<file path="config.mk">
export PLATFORM = ihp-sg13g2
export DESIGN_NAME = line_ram_arbiter_flat
export DESIGN_NICKNAME = d
export VERILOG_FILES = /design/src/rtl/line_ram_arbiter_if.sv /design/src/rtl/line_ram_arbiter.sv /design/src/flat_wrapper.sv
export SDC_FILE = /design/constraint.sdc
export NUM_CORES = 1
export LEC_CHECK = 0
export ABC_AREA = 1
export BUFFER_PORTS_ARGS = -buffer_cell sg13g2_buf_2
export CORE_ASPECT_RATIO = 0.5
export CORE_MARGIN = 20
export CORE_UTILIZATION = 51
export CTS_BUF_LIST = sg13g2_buf_4 sg13g2_buf_8
export DETAILED_ROUTE_END_ITERATION = 10
export GPL_ROUTABILITY_DRIVEN = 0
export GPL_TIMING_DRIVEN = 1
export PLACE_DENSITY = 0.83
export SLEW_MARGIN = 20
export SYNTH_ARGS = -nofsm -noshare
export SYNTH_HDL_FRONTEND = slang
export SYNTH_SLANG_ARGS = --single-unit
</file>
<file path="constraint.sdc">
create_clock -name clk -period 1.4 [get_ports clk]
set_input_delay 0.07 -clock clk [delete_from_list [all_inputs] [get_ports clk]]
set_output_delay 0.07 -clock clk [all_outputs]
set_load 0.005 [all_outputs]
</file>
<file path="src/rtl/line_ram_arbiter_if.sv">
// ----------------------------------------------------------------------------
// line_ram_arbiter_if
// Requester-side bundle for one port of the luma line RAM arbiter.
// One instance per requester (intra_pred_fsm, deblocking filter).
//
// Signals
//   req     requester -> arbiter  access wanted this cycle
//   lock    requester -> arbiter  keep ownership next cycle (burst)
//   wr_n    requester -> arbiter  0 = write, 1 = read
//   addr    requester -> arbiter  line RAM word address
//   wdata   requester -> arbiter  write data
//   gnt     arbiter -> requester  access performed this cycle (combinational)
//   rvalid  arbiter -> requester  shared ram_rdata carries this port's read
//
// Modports
//   master  requester view
//   slave   arbiter view
// ----------------------------------------------------------------------------
interface line_ram_arbiter_if #(
  parameter int ADDR_BITS = 10,
  parameter int DATA_BITS = 32
);
  logic                 req;
  logic                 lock;
  logic                 wr_n;
  logic [ADDR_BITS-1:0] addr;
  logic [DATA_BITS-1:0] wdata;
  logic                 gnt;
  logic                 rvalid;

  modport master (
    output req, lock, wr_n, addr, wdata,
    input  gnt, rvalid
  );

  modport slave (
    input  req, lock, wr_n, addr, wdata,
    output gnt, rvalid
  );
endinterface

</file>
<file path="src/rtl/line_ram_arbiter.sv">
// ----------------------------------------------------------------------------
// line_ram_arbiter
// Shares the single-port luma line RAM (upper-row pixel store) between
// port A (intra_pred_fsm preload reads / write-back) and port B (deblocking
// filter). Fixed priority to A, a starvation guard for B, and burst locking
// so that a multi-word preload is not split.
//
// Ports
//   clk        clock
//   rst_n      synchronous reset, active low; forces RAM strobes idle
//   ena        global enable; low freezes arbitration state
//   a_port     requester A (slave modport of line_ram_arbiter_if)
//   b_port     requester B (slave modport of line_ram_arbiter_if)
//   ram_addr   RAM address (holds last granted address when idle)
//   ram_wr_n   RAM write strobe, active low
//   ram_wdata  RAM write data (holds last granted data when idle)
//
// Owner states
//   state    | meaning
//   OWN_NONE | no burst in progress, plain priority arbitration
//   OWN_A    | A holds a lock; A wins while it requests and budget remains
//   OWN_B    | B holds a lock; B wins while it requests and budget remains
// ----------------------------------------------------------------------------
module line_ram_arbiter #(
  parameter int ADDR_BITS = 10,
  parameter int DATA_BITS = 32,
  parameter int MAX_WAIT  = 4,
  parameter int MAX_LOCK  = 8
) (
  input  logic                 clk,
  input  logic                 rst_n,
  input  logic                 ena,
  line_ram_arbiter_if.slave    a_port,
  line_ram_arbiter_if.slave    b_port,
  output logic [ADDR_BITS-1:0] ram_addr,
  output logic                 ram_wr_n,
  output logic [DATA_BITS-1:0] ram_wdata
);

  localparam logic [1:0] OWN_NONE = 2'd0;
  localparam logic [1:0] OWN_A    = 2'd1;
  localparam logic [1:0] OWN_B    = 2'd2;

  localparam int WAIT_W = (MAX_WAIT > 0) ? $clog2(MAX_WAIT + 1) : 1;
  localparam int LOCK_W = (MAX_LOCK > 0) ? $clog2(MAX_LOCK + 1) : 1;

  localparam logic [WAIT_W-1:0] WAIT_LOAD  = WAIT_W'(MAX_WAIT);
  localparam logic [LOCK_W-1:0] LOCK_LOAD  = LOCK_W'(MAX_LOCK);
  // A fresh lock has already consumed one grant of its budget.
  localparam logic [LOCK_W-1:0] LOCK_FIRST = LOCK_W'((MAX_LOCK > 0) ? MAX_LOCK - 1 : 0);

  logic [1:0]           owner;
  // Down-counters: wait_left reaching zero means B has waited MAX_WAIT
  // cycles; lock_left reaching zero means the lock budget is spent.
  logic [WAIT_W-1:0]    wait_left;
  logic [LOCK_W-1:0]    lock_left;
  logic [ADDR_BITS-1:0] addr_q;
  logic [DATA_BITS-1:0] wdata_q;

  logic lock_live;
  logic own_a_hit;
  logic own_b_hit;
  logic starve;
  logic gnt_a;
  logic gnt_b;
  logic gnt_own;
  logic gnt_lock;

  assign lock_live = (lock_left != '0);
  assign own_a_hit = (owner == OWN_A) && a_port.req && lock_live;
  assign own_b_hit = (owner == OWN_B) && b_port.req && lock_live;
  assign starve    = b_port.req && (wait_left == '0);

  // Priority order: live lock owner, starving B, A, B. A live A lock sits
  // above the starvation override so a burst is never pre-empted.
  always_comb begin
    gnt_a = 1'b0;
    gnt_b = 1'b0;
    if (rst_n && ena) begin
      if (own_a_hit)        gnt_a = 1'b1;
      else if (own_b_hit)   gnt_b = 1'b1;
      else if (starve)      gnt_b = 1'b1;
      else if (a_port.req)  gnt_a = 1'b1;
      else if (b_port.req)  gnt_b = 1'b1;
    end
  end

  // Grant came through the lock path (continuing burst) rather than fresh
  // arbitration; only then does the lock budget keep counting down.
  assign gnt_own  = rst_n && ena && (own_a_hit || own_b_hit);
  assign gnt_lock = (gnt_a && a_port.lock) || (gnt_b && b_port.lock);

  assign a_port.gnt = gnt_a;
  assign b_port.gnt = gnt_b;

  always_comb begin
    ram_wr_n  = 1'b1;
    ram_addr  = addr_q;
    ram_wdata = wdata_q;
    if (!rst_n) begin
      ram_addr  = '0;
      ram_wdata = '0;
    end else if (gnt_a) begin
      ram_wr_n  = a_port.wr_n;
      ram_addr  = a_port.addr;
      ram_wdata = a_port.wdata;
    end else if (gnt_b) begin
      ram_wr_n  = b_port.wr_n;
      ram_addr  = b_port.addr;
      ram_wdata = b_port.wdata;
    end
  end

  always_ff @(posedge clk) begin
    if (!rst_n) begin
      owner         <= OWN_NONE;
      wait_left     <= WAIT_LOAD;
      lock_left     <= LOCK_LOAD;
      addr_q        <= '0;
      wdata_q       <= '0;
      a_port.rvalid <= 1'b0;
      b_port.rvalid <= 1'b0;
    end else begin
      // Read data returns one cycle after the access, independent of ena.
      a_port.rvalid <= gnt_a && a_port.wr_n;
      b_port.rvalid <= gnt_b && b_port.wr_n;

      if (gnt_a || gnt_b) begin
        addr_q  <= ram_addr;
        wdata_q <= ram_wdata;
      end

      if (ena) begin
        if (gnt_lock) begin
          owner     <= gnt_a ? OWN_A : OWN_B;
          lock_left <= gnt_own ? lock_left - LOCK_W'(1) : LOCK_FIRST;
        end else begin
          owner     <= OWN_NONE;
          lock_left <= LOCK_LOAD;
        end

        if (gnt_b || !b_port.req) begin
          wait_left <= WAIT_LOAD;
        end else if (wait_left != '0) begin
          wait_left <= wait_left - WAIT_W'(1);
        end
      end
    end
  end

endmodule

</file>
<file path="src/flat_wrapper.sv">
// flat-port wrapper written by rule: the top's interface ports become plain ports
module line_ram_arbiter_flat 
#(
  parameter int ADDR_BITS = 10,
  parameter int DATA_BITS = 32,
  parameter int MAX_WAIT  = 4,
  parameter int MAX_LOCK  = 8
)
  (clk, rst_n, ena, ram_addr, ram_wr_n, ram_wdata, a_port_req, a_port_lock, a_port_wr_n, a_port_addr, a_port_wdata, a_port_gnt, a_port_rvalid, b_port_req, b_port_lock, b_port_wr_n, b_port_addr, b_port_wdata, b_port_gnt, b_port_rvalid);
  line_ram_arbiter_if #(.ADDR_BITS(ADDR_BITS), .DATA_BITS(DATA_BITS)) a_port_i ();
  line_ram_arbiter_if #(.ADDR_BITS(ADDR_BITS), .DATA_BITS(DATA_BITS)) b_port_i ();
  input  logic clk;
  input  logic rst_n;
  input  logic ena;
  output logic [ADDR_BITS-1:0] ram_addr;
  output logic ram_wr_n;
  output logic [DATA_BITS-1:0] ram_wdata;
  input wire logic [$bits(a_port_i.req)-1:0] a_port_req;
  input wire logic [$bits(a_port_i.lock)-1:0] a_port_lock;
  input wire logic [$bits(a_port_i.wr_n)-1:0] a_port_wr_n;
  input wire logic [$bits(a_port_i.addr)-1:0] a_port_addr;
  input wire logic [$bits(a_port_i.wdata)-1:0] a_port_wdata;
  output wire logic [$bits(a_port_i.gnt)-1:0] a_port_gnt;
  output wire logic [$bits(a_port_i.rvalid)-1:0] a_port_rvalid;
  input wire logic [$bits(b_port_i.req)-1:0] b_port_req;
  input wire logic [$bits(b_port_i.lock)-1:0] b_port_lock;
  input wire logic [$bits(b_port_i.wr_n)-1:0] b_port_wr_n;
  input wire logic [$bits(b_port_i.addr)-1:0] b_port_addr;
  input wire logic [$bits(b_port_i.wdata)-1:0] b_port_wdata;
  output wire logic [$bits(b_port_i.gnt)-1:0] b_port_gnt;
  output wire logic [$bits(b_port_i.rvalid)-1:0] b_port_rvalid;
  assign a_port_i.req = a_port_req;
  assign a_port_i.lock = a_port_lock;
  assign a_port_i.wr_n = a_port_wr_n;
  assign a_port_i.addr = a_port_addr;
  assign a_port_i.wdata = a_port_wdata;
  assign a_port_gnt = a_port_i.gnt;
  assign a_port_rvalid = a_port_i.rvalid;
  assign b_port_i.req = b_port_req;
  assign b_port_i.lock = b_port_lock;
  assign b_port_i.wr_n = b_port_wr_n;
  assign b_port_i.addr = b_port_addr;
  assign b_port_i.wdata = b_port_wdata;
  assign b_port_gnt = b_port_i.gnt;
  assign b_port_rvalid = b_port_i.rvalid;
  line_ram_arbiter #(.ADDR_BITS(ADDR_BITS), .DATA_BITS(DATA_BITS), .MAX_WAIT(MAX_WAIT), .MAX_LOCK(MAX_LOCK)) u_core (.clk(clk), .rst_n(rst_n), .ena(ena), .a_port(a_port_i), .b_port(b_port_i), .ram_addr(ram_addr), .ram_wr_n(ram_wr_n), .ram_wdata(ram_wdata));
endmodule
</file>
==> results of run 1 <==
[state kept, by name (all words and copies together), names as in the netlist]
signal	flops
u_core.wait_left	3
u_core.lock_left	4
u_core.a_port.rvalid	1
u_core.owner	2
u_core.b_port.rvalid	1
u_core.addr_q	10
u_core.wdata_q	32
[logic make-up after synthesis]
kind of cell	count (synthesis)
other cells	1
xor+xnor	1
simple gates	97
buf+inv	39
compound gates	179
flops	53
[repair_timing]
item                       CTS  global route
gates resized for setup     92            54
setup endpoints to repair   44            94
pin swaps                   29            40
hold buffers                 0             0
setup buffers               44            28
gates cloned                 0             0
[routing by layer]
| layer | up-vias | wire length, um | track usage |
|---|---|---|---|
| Metal5 | - | 60 | 0 |
| Metal4 | 9 | 2859 | 0.01019 |
| Metal3 | 376 | 7691 | 0.1461 |
| Metal2 | 2039 | 11100 | 0.3021 |
| Metal1 | 1849 | - | - |
[per-stage QoR]
step                setup WS, ps  power [W]  utilization  TNS [ps]  instance area [sq um]
finish                    -217.0   0.003789       0.9038     -8520                   8914
global route              -327.0   0.003888       0.9038    -16620                   8914
CTS                       -75.14   0.003625       0.8628     -2190                   8510
detailed placement         16.35   0.002679       0.7474         0                   7372
global placement           95.56   0.002667       0.7474         0                   7372
floorplan                  297.1   0.002432            -         0                   5782
[power by group]
part	internal, W	switching [W]
sequential	0.00216	0.0000308
combinational	0.000318	0.000388
clock	0.000481	0.000407
[final timing paths]
| path | depth (start not counted) | endpoint | slack, ps | from |
|---|---|---|---|---|
| worst max-delay path | 11 | ram_wdata[4] | -220 | u_core.lock_left[0] |
| worst min-delay path | 2 | u_core.b_port.rvalid | 60 | b_port_wr_n |
| worst max register to register | 12 | u_core.wdata_q[22] | -140 | u_core.lock_left[0] |
| worst min register to register | 2 | u_core.addr_q[5] | 310 | u_core.addr_q[5] |
[worst max-delay path, delay by kind of cell, from the launching register on]
| family | cells | cell delay [ps] |
|---|---|---|
| DFF | 1 | 190 |
| AOI/OAI and AO/OA | 2 | 250 |
| and+or+nand+nor | 6 | 610 |
| buffers and inverters | 3 | 320 |
[placed cells by master, fill, tap and decap left out, drive strengths merged]
cell / Yosys / routed
a21oi: 134 / 134
buf: 23 / 257
nand2: 74 / 74
nand3: 9 / 9
tiehi: 1 / 53
dfrbpq: 53 / 53
nor2: 5 / 5
nor2b: 6 / 6
nor3: 1 / 1
o21ai: 45 / 45
nand2b: 1 / 1
xnor2: 1 / 1
inv: 16 / 19
nand3b: 1 / 1
[cell type report]
class | instances | area [sq um] | area share
clock buffers | 9 | 212.3 | 0.02381
clock inverters | 3 | 16.33 | 0.001832
flip-flops and latches | 53 | 2600 | 0.2917
inverters | 16 | 97.98 | 0.01099
multi-input cells | 277 | 2908 | 0.3263
repair buffers | 248 | 2694 | 0.3023
tie cells | 53 | 384.7 | 0.04315
==> flow_metrics.tcl, run 1 <==
set metrics [dict create \
    worst_pin_slew_ps 225.2 \
    cts_tree "built" \
    slew_headroom 0.9102 \
    nWellTaps 0 \
    rsz0062_at_grt "true" \
    violations "negative setup slack" \
    drt_pass1_iterations 5 \
    post-dp-hpwl_um 11390 \
    yosysSeqAreaShare 0.4804 \
    worstSetupStartpointType "flip-flop" \
    die_h_um 112.8 \
    fillers 260 \
    p_leak_nw 157.1 \
    yosysMostFrequentCell "a21oi_1" \
    powerDensity_nw_per_um2 425.1 \
    area_growth_pct 64.92 \
    clk_transition_reported_paths_ps 30 \
    outcome "finished, violations left" \
    path_class "reg2out" \
    hold_path.class "in2reg" \
    synth_area_sq_um 5405 \
    maxCapViolations 0 \
    endpoint_kind "output port" \
    grt_max_degree 9 \
    fin_ws_ps -217.0 \
    vias 4273 \
    cp.required_ps 1330 \
    fin_hold_ws_ps 62.05 \
    numPortBuffers 139 \
    synth.area.mux_share 0 \
    die_w_um 185.6 \
    synthTopCellsByCount "a21oi_1 (115), nand2_1 (74), dfrbpq_1 (53), o21ai_1 (45), a21oi_2 (19)" \
    die_area_sq_um 20930 \
    slew_violations 0 \
    yosys.area.top_type "dfrbpq_1" \
    synth_top_area_share 0.4804 \
    finalCritPeriodShare 1.155 \
    drcViolationCount 0 \
    ys_ff_latch 53 \
    slowest_stage "dfrbpq_2" \
    nets 751 \
    cts.sinks 53 \
    grt_pass1_wl_um 25670 \
    synth_cells 370 \
    max_freq_mhz 618.4 \
    start_util 0.5480 \
    antenna_found_initial 0 \
    cpMostUsedCell "nand2_2" \
    synth_compound_area_frac 0.3196 \
    viasPerCell 6.484 \
    worstPathCellList "nor2_2 -> nand3_1 -> nand2_2 -> nand3b_1 -> nand2_2 -> nand2_2 -> buf_8 -> buf_4 -> o21ai_1 -> a21oi_2 -> buf_2" \
    synthSimpleGateAreaFrac 0.1383 \
    synthFlopType "dfrbpq_1" \
    synth-xor-area-share 0.002685 \
    boundaryPins 140 \
    grt-ovfl-total 0 \
    final_hold_viol_count 0 \
    core_sq_um 9863 \
    cp.arrival_ps 1550 \
    yosysWarnings 1 \
    slowest_delay_ps 190 \
    place_inst 587 \
    ctsRootBufferMaster "buf_8" \
    grt_use_total 0.1092 \
    synth_cell_types 20 \
    antenna_left 0 \
    syn_avg_cell_area_sq_um 14.61 \
    drive_gt1_frac 0.4628 \
    synth_comb_area_leader "compound AO/OA/AOI/OAI gates" \
    final_cells 659 \
    htree_levels 3 \
    grt_pass1_vias 3687 \
    drt_iter0_drc 454 \
    drv_fanout 0 \
    clockBufferDepth 2 \
    finalSetupViolations 70 \
    synth_area_leaders "dfrbpq_1 (48%), a21oi_1 (19%), nand2_1 (9.9%), o21ai_1 (7.6%), a21oi_2 (5.1%)" \
    drt-total-wl_um 21710 \
    fin_crit_ps 1617 \
    ir_drop_mv 13.66 \
    rows 18 \
    insertedDiodeCount 0 \
    numCtsBuffers 9 \
    avgRoutedWirePerCell_um 32.95 \
    skew_ps 5.513 \
    cp_max_fo 8 \
    clk_latency_ps 180 \
]
No activity file was read; power rests on OpenSTA's default activity.
==> run 2: changes to the inputs <==
--- a/config.mk
+++ b/config.mk
@@ -14,7 +14,7 @@
 export DETAILED_ROUTE_END_ITERATION = 10
 export GPL_ROUTABILITY_DRIVEN = 0
 export GPL_TIMING_DRIVEN = 1
-export PLACE_DENSITY = 0.83
+export PLACE_DENSITY_LB_ADDON = 0.2
 export SLEW_MARGIN = 20
 export SYNTH_ARGS = -nofsm -noshare
 export SYNTH_HDL_FRONTEND = slang
==> flow_metrics.tcl, run 2 (synthesis gave the netlist of run 1 again) <==
set metrics [dict create \
    outcome "finished, violations left" \
    violations "negative setup slack" \
    nWellTaps 0 \
    boundaryPins 140 \
    max_freq_mhz 641.0 \
    avgRoutedWirePerCell_um 25.22 \
    critPathCapture "u_core.lock_left[0]" \
    core_sq_um 9863 \
    wirelength_metal2_um 8878 \
    drt_pass1_iterations 4 \
    worstSetupStartpointType "flip-flop" \
    ff2ff_setup_slack_ps -160 \
    worstPathCellList "inv_1 -> nor3_1 -> nand2_2 -> buf_1 -> buf_1 -> buf_1 -> buf_1 -> buf_1 -> buf_1 -> buf_1 -> buf_1 -> a21oi_2 -> nand2_1 -> nand2_1 -> a21oi_2" \
    finalSetupViolations 53 \
    worstReg2RegStart "u_core.owner[1]" \
    largest_reg_flops 32 \
    slowest_stage "dfrbpq_1" \
    slew_headroom 0.9103 \
    cts.sinks 53 \
    numPortBuffers 139 \
    finalCritPeriodShare 1.114 \
    final_hold_viol_count 0 \
    drcViolationCount 0 \
    maxCapViolations 0 \
    ctsRootBufferMaster "buf_8" \
    hold_path.class "in2reg" \
    tns_ps -5728 \
    die_area_sq_um 20930 \
    startpoint "u_core.owner[1]" \
    final_cell_mix "buf_2 (147), a21oi_1 (85), buf_1 (57), tiehi (53), a21oi_2 (49)" \
    rsz0062_at_grt "true" \
    start_util 0.5480 \
    grt_max_degree 9 \
    nets 733 \
    htree_levels 3 \
    endpoint_kind "flip-flop" \
    top_regs "u_core.wdata_q: 32 flops, u_core.addr_q: 10 flops, u_core.lock_left: 4 flops" \
    die_w_um 185.6 \
    r2r_cells 15 \
    grt_pass1_vias 3345 \
    drv_fanout 0 \
    postCtsHoldBufs 0 \
    regToRegEndpoint "u_core.lock_left[0]" \
    clk_transition_reported_paths_ps 30 \
    worst_pin_slew_ps 224.8 \
    post-dp-hpwl_um 10820 \
    area_growth_pct 57.23 \
    cp.arrival_ps 1610 \
    die_h_um 112.8 \
    drt_iter0_drc 265 \
    clk_latency_ps 170 \
    viasPerCell 5.576 \
    wl_metal4_um 1103 \
    p_leak_nw 166.5 \
    fin_ws_ps -160.1 \
    rows 18 \
    drt-total-wl_um 16170 \
    clockBufferDepth 2 \
    numCtsBuffers 9 \
    min_from "b_port_wr_n" \
    path_class "reg2reg" \
    wl_metal3_um 6133 \
    powerDensity_nw_per_um2 429.2 \
    cp_max_fo 4 \
    ir_drop_mv 7.205 \
    fin_crit_ps 1560 \
    skew_ps 3.637 \
    insertedDiodeCount 0 \
    placed_area_sq_um 7299 \
    cpMostUsedCell "buf_1" \
    grt_pass1_wl_um 22670 \
    final_common_cell "buf_2" \
    drive_gt1_frac 0.4212 \
    largest-register "u_core.wdata_q" \
    antenna_left 0 \
    design_area_sq_um 8499 \
    cts_tree "built" \
    grt_use_total 0.09588 \
    antenna_found_initial 0 \
    grt-ovfl-total 0 \
    cp.required_ps 1450 \
    slew_violations 0 \
    slowest_delay_ps 220 \
    vias 3574 \
]
==> run 2: cell types whose count changed in the layout (fill, tap and decap cells not counted), moves of 2 or more <==
cell      previous run  this run
dfrbpq_2             2         5
buf_8               30        21
a21oi_2             80        49
nand2_1             53        46
buf_1               64        57
nand2_2             21        28
nor2b_2              3         1
a21oi_1             54        85
buf_2              150       147
dfrbpq_1            51        48
nor2b_1              3         5
==> run 2: layout make-up <==
class / count / area [sq um]
flip-flops and latches: 53 / 2605
clock buffers: 9 / 212.3
multi-input cells: 277 / 2758
inverters: 16 / 103.4
repair buffers: 230 / 2419
tie cells: 53 / 384.7
fillers: 336 / 1364
clock inverters: 3 / 16.33
==> run 2: metal layers <==
metal	share of wire	GRT usage	vias to the layer above
Metal1	-	-	1819
Metal2	0.55	0.2591	1571
Metal3	0.38	0.1361	178
Metal4	0.068	0.004873	6
Metal5	0.0032	0	-
==> run 2: how the worst min path moves through the flow <==
stage	end	slack, ps	cells after the start
floorplan	u_core.b_port.rvalid	160	1
global placement	u_core.b_port.rvalid	230	2
detailed placement	u_core.b_port.rvalid	240	2
CTS	u_core.b_port.rvalid	60	2
global route	u_core.a_port.rvalid	50	2
finish	u_core.b_port.rvalid	60	2
==> run 2: per-stage QoR <==
stage	power [W]	utilization	cells	worst slack (ps)	hold WS, ps
5_1_grt	0.003769	0.8617	641	-279.2	54.84
6_report	0.003647	0.8617	641	-160.1	63.42
3_3_place_gp	0.002659	0.7401	579	64.26	232.3
2_1_floorplan	0.002432	-	422	297.1	160.1
3_5_place_dp	0.002670	0.7401	579	-9.531	242.1
4_1_cts	0.003575	0.8320	639	-40.90	56.41
==> run 2: timing repair <==
item,4_1_cts,5_1_grt
pin swaps,17,9
setup buffers,51,5
setup endpoints to repair,47,74
gates resized for setup,59,53
==> run 2: power by group <==
part	switching (W)	internal, W	total, W
Clock	0.000371	0.000480	0.000851
Sequential	0.0000272	0.00217	0.00219
Combinational	0.000315	0.000287	0.000602
Total	0.000713	0.00293	0.00365
==> run 2: worst max-delay path: cells and delay by family, from the launching register on <==
| family | cells | cell delay (ps) |
|---|---|---|
| flip-flops | 1 | 220 |
| AND/OR/NAND/NOR | 4 | 390 |
| buffers and inverters | 9 | 650 |
| AO/OA/AOI/OAI | 2 | 180 |
==> run 3: changes to the inputs <==
--- a/config.mk
+++ b/config.mk
@@ -5,7 +5,6 @@
 export SDC_FILE = /design/constraint.sdc
 export NUM_CORES = 1
 export LEC_CHECK = 0
-export ABC_AREA = 1
 export BUFFER_PORTS_ARGS = -buffer_cell sg13g2_buf_2
 export CORE_ASPECT_RATIO = 0.5
 export CORE_MARGIN = 20
==> flow_metrics.tcl, run 3 <==
set metrics [dict create \
    outcome "finished, violations left" \
    violations "negative setup slack" \
    nets 728 \
    die_h_um 114.3 \
    r2r_cells 13 \
    ir_drop_mv 8.914 \
    powerDensity_nw_per_um2 420.9 \
    worstPathCellList "nor4_2 -> buf_2 -> o21ai_1 -> a21o_2 -> inv_8 -> buf_4 -> a21oi_1 -> a21oi_1 -> buf_2" \
    rsz0062_at_grt "true" \
    tns_ps -2823 \
    synth_top_area_share 0.4612 \
    fillers 341 \
    synth_area_leaders "dfrbpq_1 (46%), a21oi_1 (17%), a21oi_2 (8.0%), o21ai_1 (7.9%), nand2_1 (6.4%)" \
    maxCapViolations 0 \
    hold_depth 3 \
    fin_hold_ws_ps 69.62 \
    clk_transition_reported_paths_ps 30 \
    grt_max_degree 9 \
    grt_pass1_vias 3373 \
    finalCritPeriodShare 1.083 \
    vias 3627 \
    nWellTaps 0 \
    skew_ps 2.435 \
    slowest_stage "a21o_2" \
    cts.sinks 53 \
    yosysMostFrequentCell "a21oi_1" \
    fin_crit_ps 1516 \
    cp_num_cells 9 \
    drcViolationCount 0 \
    finalPower_w 0.003731 \
    synth.area.mux_share 0 \
    wirelength_metal2_um 9476 \
    drt-total-wl_um 16860 \
    htree_levels 3 \
    avgRoutedWirePerCell_um 26.50 \
    post-dp-hpwl_um 11240 \
    worstSetupStartpointType "flip-flop" \
    wl_metal4_um 1149 \
    slew_headroom 0.9182 \
    drive_gt1_frac 0.4764 \
    numCtsBuffers 9 \
    synth_area_sq_um 5630 \
    postCtsHoldBufs 0 \
    syn_avg_cell_area_sq_um 15.73 \
    drt_pass1_iterations 4 \
    path_buf_inv 4 \
    final_hold_viol_count 0 \
    cp.required_ps 1330 \
    slew_violations 0 \
    antenna_left 0 \
    path_class "reg2out" \
    synthSimpleGateAreaFrac 0.1122 \
    grt_pass1_wl_um 22420 \
    start_util 0.5579 \
    insertedDiodeCount 0 \
    cp.arrival_ps 1450 \
    yosysSeqAreaShare 0.4612 \
    ctsRootBufferMaster "buf_8" \
    area_growth_pct 57.43 \
    final_common_cell "buf_2" \
    path_delay_family "compound AO/OA/AOI/OAI gates" \
    numPortBuffers 139 \
    synth_comb_area_leader "compound AO/OA/AOI/OAI gates" \
    synth_cell_types 31 \
    yosysWarnings 1 \
    final_cell_mix "buf_2 (155), a21oi_2 (73), a21oi_1 (61), buf_1 (55), tiehi (53)" \
    largest-register "u_core.wdata_q" \
    boundaryPins 140 \
    largest_reg_flops 32 \
    die_w_um 188.6 \
    top_layer "Metal4" \
    top_regs "u_core.wdata_q: 32 flops, u_core.addr_q: 10 flops, u_core.lock_left: 4 flops" \
    p_leak_nw 163.9 \
    ys_ff_latch 53 \
    wl_metal3_um 6229 \
    endpoint_kind "output port" \
    grt-ovfl-total 0 \
    slowest_delay_ps 230 \
    cts_tree "built" \
    synthTopCellsByCount "a21oi_1 (103), dfrbpq_1 (53), nand2_1 (50), o21ai_1 (49), a21oi_2 (31)" \
    hold_path.class "in2reg" \
    clockBufferDepth 2 \
    viasPerCell 5.703 \
    synth_compound_area_frac 0.3422 \
    grt_use_total 0.09123 \
    synth-xor-area-share 0.002578 \
    antenna_found_initial 0 \
    drv_fanout 0 \
    regArea_sq_um 2604 \
    yosys.area.top_type "dfrbpq_1" \
    core_sq_um 10090 \
    worst_pin_slew_ps 205.1 \
    fin_ws_ps -116.3 \
    synth_cells 358 \
    die_area_sq_um 21550 \
    rows 18 \
    max_freq_mhz 659.5 \
    clk_latency_ps 170 \
    synthFlopType "dfrbpq_1" \
    finalSetupViolations 44 \
    drt_iter0_drc 193 \
    multi_input_area_sq_um 2907 \
    cp_max_fo 7 \
]
==> run 3: path summary, 6_finish.rpt <==
kind,from,to,slack (ps)
min reg2reg,u_core.wdata_q[25],u_core.wdata_q[25],290
min,a_port_wr_n,u_core.a_port.rvalid,70
max,u_core.lock_left[2],ram_wdata[18],-120
max reg2reg,u_core.lock_left[2],u_core.wdata_q[31],-50
==> run 3: worst min-delay path, delay by kind of cell <==
family / cells / cell delay (ps)
simple gates: 1 / 40
buf+inv: 2 / 100
==> run 3: final cells by class <==
cell class | instances | area share
Timing Repair Buffer | 239 | 0.2999
Inverter | 10 | 0.009212
Tie cell | 53 | 0.04340
Clock buffer | 9 | 0.02395
Sequential cell | 53 | 0.2938
Clock inverter | 3 | 0.001842
Multi-Input combinational cell | 269 | 0.3279
==> run 3: metal layers <==
metal,up-vias,GRT usage
Metal4,0,0.0004373
Metal2,1629,0.2528
Metal1,1822,-
Metal3,176,0.1302
Metal5,-,0
==> run 3: stage by stage <==
step	instance area (sq um)	instances	utilization	setup WS (ps)
after global routing	8863	636	0.8783	-207.6
after CTS	8310	623	0.8234	-41.81
after detailed placement	7308	570	0.7242	4.708
after global placement	7308	570	0.7242	84.52
final	8863	636	0.8783	-116.3
after floorplan	6007	410	-	240.7
==> run 3: logic make-up after synthesis <==
logic type | Yosys count
xor gates and xnor gates | 1
buffers and inverters | 35
other | 1
and+or+nand+nor | 77
AOI/OAI and AO/OA | 191
DFF | 53
==> run 3: where the power goes <==
part | total [W] | switching (W) | internal, W
Clock | 0.000848 | 0.000368 | 0.000480
Sequential | 0.00220 | 0.0000278 | 0.00218
Combinational | 0.000679 | 0.000352 | 0.000328
Total | 0.00373 | 0.000748 | 0.00298
==> run 3: repair_timing <==
item | 4_1_cts | 5_1_grt
resized for setup | 71 | 76
setup buffers | 43 | 25
setup endpoints to repair | 43 | 63
pin swaps | 35 | 31
